==> src/rtl/muldiv_seq.sv <==
// muldiv_seq: RV32M multiply/divide sequencer with a registered multiplier and a restoring divider.
// Latency: MUL ops and divide special cases pulse done in cycle 2, other divides in cycle XLEN+2.
// Backpressure: one op at a time; starts while busy are ignored; div_stall holds EX until done.
// Optional macro MULDIV_EARLY_EXIT_EN: divides with |a| < |b| finish from PREP in cycle 2.
module muldiv_seq #(
   parameter int XLEN = 32
) (
   input  logic            clk,
   input  logic            rst_n,
   input  logic            start,
   input  logic            flush,
   input  logic [4:0]      alu_op,
   input  logic [XLEN-1:0] operand_a,
   input  logic [XLEN-1:0] operand_b,
   output logic            busy,
   output logic            done,
   output logic [XLEN-1:0] result,
   output logic            div_stall
);

   localparam int              CW       = $clog2(XLEN) + 1;
   localparam logic [CW-1:0]   LAST_CNT = CW'(XLEN - 1);
   localparam logic [XLEN-1:0] MIN_NEG  = {1'b1, {(XLEN-1){1'b0}}};

   typedef enum logic [2:0] {S_IDLE, S_MUL, S_PREP, S_ITER, S_DONE} state_t;

   state_t          r_state;
   state_t          w_next;

   // r_quot doubles as operand A / product / quotient, r_div as operand B / divisor
   logic [2:0]      r_op;
   logic [XLEN-1:0] r_quot;
   logic [XLEN-1:0] r_div;
   logic [XLEN:0]   r_rem;
   logic [CW-1:0]   r_cnt;
   logic            r_qsign;
   logic            r_rsign;
   logic            r_sel_rem;
   logic [XLEN-1:0] r_result;

   logic              w_accept;
   logic              w_is_div;
   logic              w_mul_a_sgn;
   logic              w_mul_b_sgn;
   logic [2*XLEN-1:0] w_mul_a;
   logic [2*XLEN-1:0] w_mul_b;
   logic [2*XLEN-1:0] w_prod;
   logic [XLEN-1:0]   w_mul_res;
   logic              w_div_sgn;
   logic              w_is_rem;
   logic              w_a_neg;
   logic              w_b_neg;
   logic [XLEN-1:0]   w_mag_a;
   logic [XLEN-1:0]   w_mag_b;
   logic              w_div_zero;
   logic              w_ovf;
   logic              w_special;
   logic [XLEN-1:0]   w_special_val;
   logic              w_early;
   logic [XLEN:0]     w_rem_sh;
   logic [XLEN:0]     w_diff;
   logic              w_fits;
   logic [XLEN:0]     w_step_rem;
   logic [XLEN-1:0]   w_step_quot;
   logic [XLEN-1:0]   w_q_fin;
   logic [XLEN-1:0]   w_r_fin;
   logic [XLEN-1:0]   w_final;
   logic [1:0]        w_unused;

   // Only the M-extension ops (alu_op[4] set) start work, and only when not mid-op.
   assign w_accept = start & ~flush & alu_op[4] & ((r_state == S_IDLE) | (r_state == S_DONE));
   assign w_is_div = alu_op[2];

   // Multiplier: sign-extend per op to 2*XLEN so one unsigned multiply covers all variants.
   assign w_mul_a_sgn = (r_op[1:0] == 2'd1) | (r_op[1:0] == 2'd2);
   assign w_mul_b_sgn = (r_op[1:0] == 2'd1);
   assign w_mul_a     = {{XLEN{w_mul_a_sgn & r_quot[XLEN-1]}}, r_quot};
   assign w_mul_b     = {{XLEN{w_mul_b_sgn & r_div[XLEN-1]}}, r_div};
   assign w_prod      = w_mul_a * w_mul_b;
   assign w_mul_res   = (r_op[1:0] == 2'd0) ? w_prod[XLEN-1:0] : w_prod[2*XLEN-1:XLEN];

   // Divide preparation: op[0]=0 means signed (DIV/REM), op[1]=1 means remainder wanted.
   assign w_div_sgn  = ~r_op[0];
   assign w_is_rem   = r_op[1];
   assign w_a_neg    = w_div_sgn & r_quot[XLEN-1];
   assign w_b_neg    = w_div_sgn & r_div[XLEN-1];
   assign w_mag_a    = w_a_neg ? -r_quot : r_quot;
   assign w_mag_b    = w_b_neg ? -r_div : r_div;
   assign w_div_zero = (r_div == '0);
   assign w_ovf      = w_div_sgn & (r_quot == MIN_NEG) & (r_div == '1);
   assign w_special  = w_div_zero | w_ovf;
   // Divide-by-zero gives all ones / dividend; signed overflow gives MIN_NEG / zero.
   assign w_special_val = w_div_zero ? (w_is_rem ? r_quot : '1)
                                     : (w_is_rem ? '0 : MIN_NEG);

`ifdef MULDIV_EARLY_EXIT_EN
   assign w_early = ~w_div_zero & (w_mag_a < w_mag_b);
`else
   assign w_early = 1'b0;
`endif

   // One restoring step: shift the next dividend bit in, subtract, keep if non-negative.
   assign w_rem_sh    = {r_rem[XLEN-1:0], r_quot[XLEN-1]};
   assign w_diff      = w_rem_sh - {1'b0, r_div};
   assign w_fits      = ~w_diff[XLEN];
   assign w_step_rem  = w_fits ? w_diff : w_rem_sh;
   assign w_step_quot = {r_quot[XLEN-2:0], w_fits};

   // Sign correction applied while in DONE; MUL and special results carry clear sign flags.
   assign w_q_fin = r_qsign ? -r_quot : r_quot;
   assign w_r_fin = r_rsign ? -r_rem[XLEN-1:0] : r_rem[XLEN-1:0];
   assign w_final = r_sel_rem ? w_r_fin : w_q_fin;

   // alu_op[3] does not affect decode; the remainder top bit only absorbs the subtract borrow.
   assign w_unused = {alu_op[3], r_rem[XLEN]};

   // State register.
   always_ff @(posedge clk or negedge rst_n) begin
      if (!rst_n) r_state <= S_IDLE;
      else        r_state <= w_next;
   end

   // Next-state logic; flush overrides everything, including a same-cycle start.
   always_comb begin
      w_next = S_IDLE;
      if (!flush) begin
         case (r_state)
            S_IDLE:  w_next = w_accept ? (w_is_div ? S_PREP : S_MUL) : S_IDLE;
            S_MUL:   w_next = S_DONE;
            S_PREP:  w_next = (w_special | w_early) ? S_DONE : S_ITER;
            S_ITER:  w_next = (r_cnt == LAST_CNT) ? S_DONE : S_ITER;
            S_DONE:  w_next = w_accept ? (w_is_div ? S_PREP : S_MUL) : S_IDLE;
            default: w_next = S_IDLE;
         endcase
      end
   end

   // Control outputs; div_stall drops in DONE so EX can capture the result.
   always_comb begin
      busy      = (r_state != S_IDLE);
      done      = (r_state == S_DONE) & ~flush;
      div_stall = ~flush & (((r_state == S_IDLE) & w_accept) | (r_state == S_MUL) |
                            (r_state == S_PREP) | (r_state == S_ITER));
   end

   // Datapath: latch operands on accept, then multiply, prepare or iterate per state.
   always_ff @(posedge clk or negedge rst_n) begin
      if (!rst_n) begin
         r_op      <= '0;
         r_quot    <= '0;
         r_div     <= '0;
         r_rem     <= '0;
         r_cnt     <= '0;
         r_qsign   <= 1'b0;
         r_rsign   <= 1'b0;
         r_sel_rem <= 1'b0;
      end else if (w_accept) begin
         r_op      <= alu_op[2:0];
         r_quot    <= operand_a;
         r_div     <= operand_b;
         r_rem     <= '0;
         r_cnt     <= '0;
         r_qsign   <= 1'b0;
         r_rsign   <= 1'b0;
         r_sel_rem <= 1'b0;
      end else begin
         case (r_state)
            S_MUL: begin
               r_quot <= w_mul_res;
            end
            S_PREP: begin
               if (w_special) begin
                  r_quot <= w_special_val;
               end else if (w_early) begin
                  // Quotient is zero and the remainder is the dividend exactly as given.
                  r_rem     <= {1'b0, r_quot};
                  r_quot    <= '0;
                  r_sel_rem <= w_is_rem;
               end else begin
                  r_quot    <= w_mag_a;
                  r_div     <= w_mag_b;
                  r_rem     <= '0;
                  r_cnt     <= '0;
                  r_qsign   <= w_a_neg ^ w_b_neg;
                  r_rsign   <= w_a_neg;
                  r_sel_rem <= w_is_rem;
               end
            end
            S_ITER: begin
               r_rem  <= w_step_rem;
               r_quot <= w_step_quot;
               r_cnt  <= r_cnt + 1'b1;
            end
            default: ;
         endcase
      end
   end

   // Result holding register, refreshed when DONE completes without a flush.
   always_ff @(posedge clk or negedge rst_n) begin
      if (!rst_n)                              r_result <= '0;
      else if ((r_state == S_DONE) && !flush)  r_result <= w_final;
   end

   assign result = ((r_state == S_DONE) && !flush) ? w_final : r_result;

endmodule

==> config.mk <==
export PLATFORM = ihp-sg13g2
export DESIGN_NAME = muldiv_seq
export DESIGN_NICKNAME = d
export VERILOG_FILES = /design/src/rtl/muldiv_seq.sv
export SDC_FILE = /design/constraint.sdc
export NUM_CORES = 2
export LEC_CHECK = 0
export ABC_AREA = 1
export BUFFER_PORTS_ARGS = -buffer_cell sg13g2_buf_2
export CORE_UTILIZATION = 60
export CTS_CLUSTER_DIAMETER = 150
export DETAILED_ROUTE_END_ITERATION = 6
export HOLD_SLACK_MARGIN = 0.15
export PLACE_DENSITY = 0.73
export SYNTH_ARGS = -nofsm -noshare
export SYNTH_HDL_FRONTEND = slang
export SYNTH_SLANG_ARGS = --single-unit
==> constraint.sdc <==
create_clock -name clk -period 9.45 [get_ports clk]
set_input_delay 0 -clock clk [delete_from_list [all_inputs] [get_ports clk]]
set_output_delay 0 -clock clk [all_outputs]
set_load 0.02 [all_outputs]
==> metrics <==
status finished, violations left; failing checks fanout limit; routed wire length 259,900 um; CTS tree built; port bufs 106; Critical Path Max Stage Delay 0.48 ns; vias in the first global route 55,410; crit-path max FO 8; FMAX 0.1332 GHz; Synth Flop Type dfrbpq_1; period utilization 0.7945; worst-skew pair later-pin latency just under 0.3 ns; die width 444.1 um; GR Util All Layers 0.1653; Max clock buf depth 3; Starting Density 0.6079; Mapped Area 0.1004 mm2; Final setup viols 0; CP arrival about 7.7 ns; fin nets 9,890; hold path start operand_a[8]; Slew @ Worst Pin around 0.81 ns; Worst setup EP type register; leading cell type in the layout, fill and taps excluded nand2_1; clock skew between 0.006 and 0.007 ns; Rows 107; Hold Path Cell Cnt 4; first-pass GRT wire length 385,600 um; most frequent cells in the layout nand2_1 (1,744), xor2_1 (1,244), inv_1 (1,056), xnor2_1 (904), nor2_1 (789); r2r setup slk 1.94 ns; Filler Cells Inserted 9,783; sequential share of the synthesized area 0.06927; reg2reg path depth 61; Area growth syn-to-layout 1.044%; Seq cells post-synth 142; Final Critical Period 7.508 ns; Die H roughly 440 um; grt ovf 0; crit start category register; Synth cell types 40; # H-tree levels 5; clock tree root driver cell buf_16; initial antenna violation count 1; largest net degree at the start of global routing 17; Residual DRC 0; critical path type register to register; max cap viols 0; Initial DRC Count 5,089; detailed placer's ending HPWL between 200,000 and 250,000 um; final slew viol count 0; Slew HR 0.6777; Critical R2R Capture r_quot[28]; Hold Crit Class input pin to register; reg2reg start r_div[8]; I/O pin cnt 108; WP data required around 9.6 ns; Routed Antenna Nets 0; post-CTS setup buffers 0; Warnings, synthesis 1; drt wl/cell between 20 and 30 um; CTS Buf Count slightly below 50; cell count after synthesis 9,608; layout cell share with drive strength beyond 1 0.04650; core area roughly 0.17 mm2; setup repair after global routing missed its margin no; Hold Fails Final Rpt 0; max-fanout violation count 1; cell mode on critical path nand2_2; Final TNS setup 0 ns; vias per inst approximately 6.2; Worst-path clk slew approximately 0.02 ns; Pre-antenna DRT Iters 5; die footprint 0.1973 mm2; CP Launch Point r_div[8]; Crit-path slowest cell nand3_1; gpl congestion 0.5966; Syn Area/Cell about 10 um2; Synthesized Nets about 9,700; worst hold endpoint r_quot[8]; # Taps 0; clock sinks 142; via count 60,850
-- worst max-delay path, delay by kind of cell (launching register included) --
family / cells / cell delay [ns]
simple gates: 44 / 4.21
flops: 1 / 0.25
compound gates: 8 / 1.14
xor+xnor: 4 / 0.73
buf+inv: 5 / 1.05
-- registers in the layout, summed over array words and instances (netlist names), 2 cells and up --
name	cells
r_quot	32
r_rem	32
r_result	32
r_cnt	6
r_op	2
r_state	3
r_div	32
-- per-stage QoR --
| stage | hold slack [ns] | setup slack [ns] | utilization | cells | instance area [um2] |
|---|---|---|---|---|---|
| 2_1_floorplan | 0.08113 | 4.607 | - | 9608 | 100400 |
| 4_1_cts | 0.1538 | 1.972 | 0.6141 | 9828 | 101500 |
| 3_3_place_gp | 0.1476 | 2.289 | 0.5937 | 9699 | 98080 |
| 3_5_place_dp | 0.1448 | 1.974 | 0.5937 | 9699 | 98080 |
| 6_report | 0.2055 | 1.942 | 0.6143 | 9830 | 101500 |
| 5_1_grt | 0.1749 | 1.228 | 0.6142 | 9829 | 101500 |
-- cell families after synthesis --
kind of cell / after synthesis / share of synthesized area
simple gates: 3994 / 0.3220
xor+xnor: 2148 / 0.3105
compound gates: 1739 / 0.1702
buf+inv: 1584 / 0.1280
flops: 142 / 0.06927
mux: 1 / 0.0001807
-- Yosys cell counts (2+ instances only) --
cell | count | area, um2
a22oi_1 | 127 | 1378
nor2_2 | 17 | 185.1
dfrbpq_1 | 142 | 6956
and3_1 | 4 | 50.80
nand2_2 | 217 | 2362
nand4_1 | 11 | 119.8
xnor2_1 | 904 | 13120
xor2_1 | 1244 | 18060
dlygate4sd2_1 | 2 | 29.03
nor4_1 | 5 | 54.43
buf_16 | 28 | 1270
nor2b_1 | 154 | 1397
or2_1 | 17 | 154.2
a21o_1 | 262 | 3328
buf_4 | 46 | 667.7
inv_2 | 22 | 159.7
nand3_1 | 337 | 3057
nor3_1 | 17 | 154.2
buf_2 | 158 | 1433
nand2_1 | 1744 | 12660
a21oi_2 | 11 | 159.7
inv_1 | 1042 | 5672
nand2b_1 | 295 | 2676
or2_2 | 3 | 32.66
inv_4 | 4 | 43.55
buf_8 | 92 | 2170
nand3b_1 | 22 | 279.4
and2_1 | 337 | 3057
nand2b_2 | 21 | 304.8
a221oi_1 | 13 | 188.7
buf_1 | 189 | 1372
nor3_2 | 2 | 32.66
o21ai_1 | 549 | 4981
nor2_1 | 789 | 5726
a21oi_1 | 776 | 7040
-- routing by layer --
| layer | GRT usage | vias to the layer above | wire [um] | share of wire |
|---|---|---|---|---|
| Metal1 | - | 30330 | - | - |
| Metal2 | 0.3944 | 27080 | 120000 | 0.46 |
| Metal3 | 0.2441 | 3285 | 104500 | 0.40 |
| Metal4 | 0.03567 | 148 | 32810 | 0.13 |
| Metal5 | 0.003797 | - | 2604 | 0.010 |
-- how the worst max path moves through the flow --
| stage | endpoint | slack (ns) |
|---|---|---|
| floorplan | r_quot[24] | 4.61 |
| global placement | r_quot[28] | 2.29 |
| detailed placement | r_quot[28] | 1.97 |
| CTS | r_quot[28] | 1.97 |
| global route | r_quot[28] | 1.23 |
| finish | r_quot[28] | 1.94 |
-- final cells by class --
class                   count  area, um2  area share
repair buffers            673       5686     0.05603
flip-flops and latches    142       6956     0.06855
diodes                      1      5.443  0.00005364
multi-input cells        7882      80630      0.7945
inverters                1069       5910     0.05823
clock inverters            14      76.20   0.0007509
clock buffers              49       2223     0.02190
-- what timing repair did --
action,CTS,global route
hold buffers,66,1
setup endpoints to repair,0,0
hold endpoints to repair,68,1
resized for setup,0,0
Power is not shown: default switching activity piles up to over one toggle a cycle in this logic, so the estimate is an artifact.
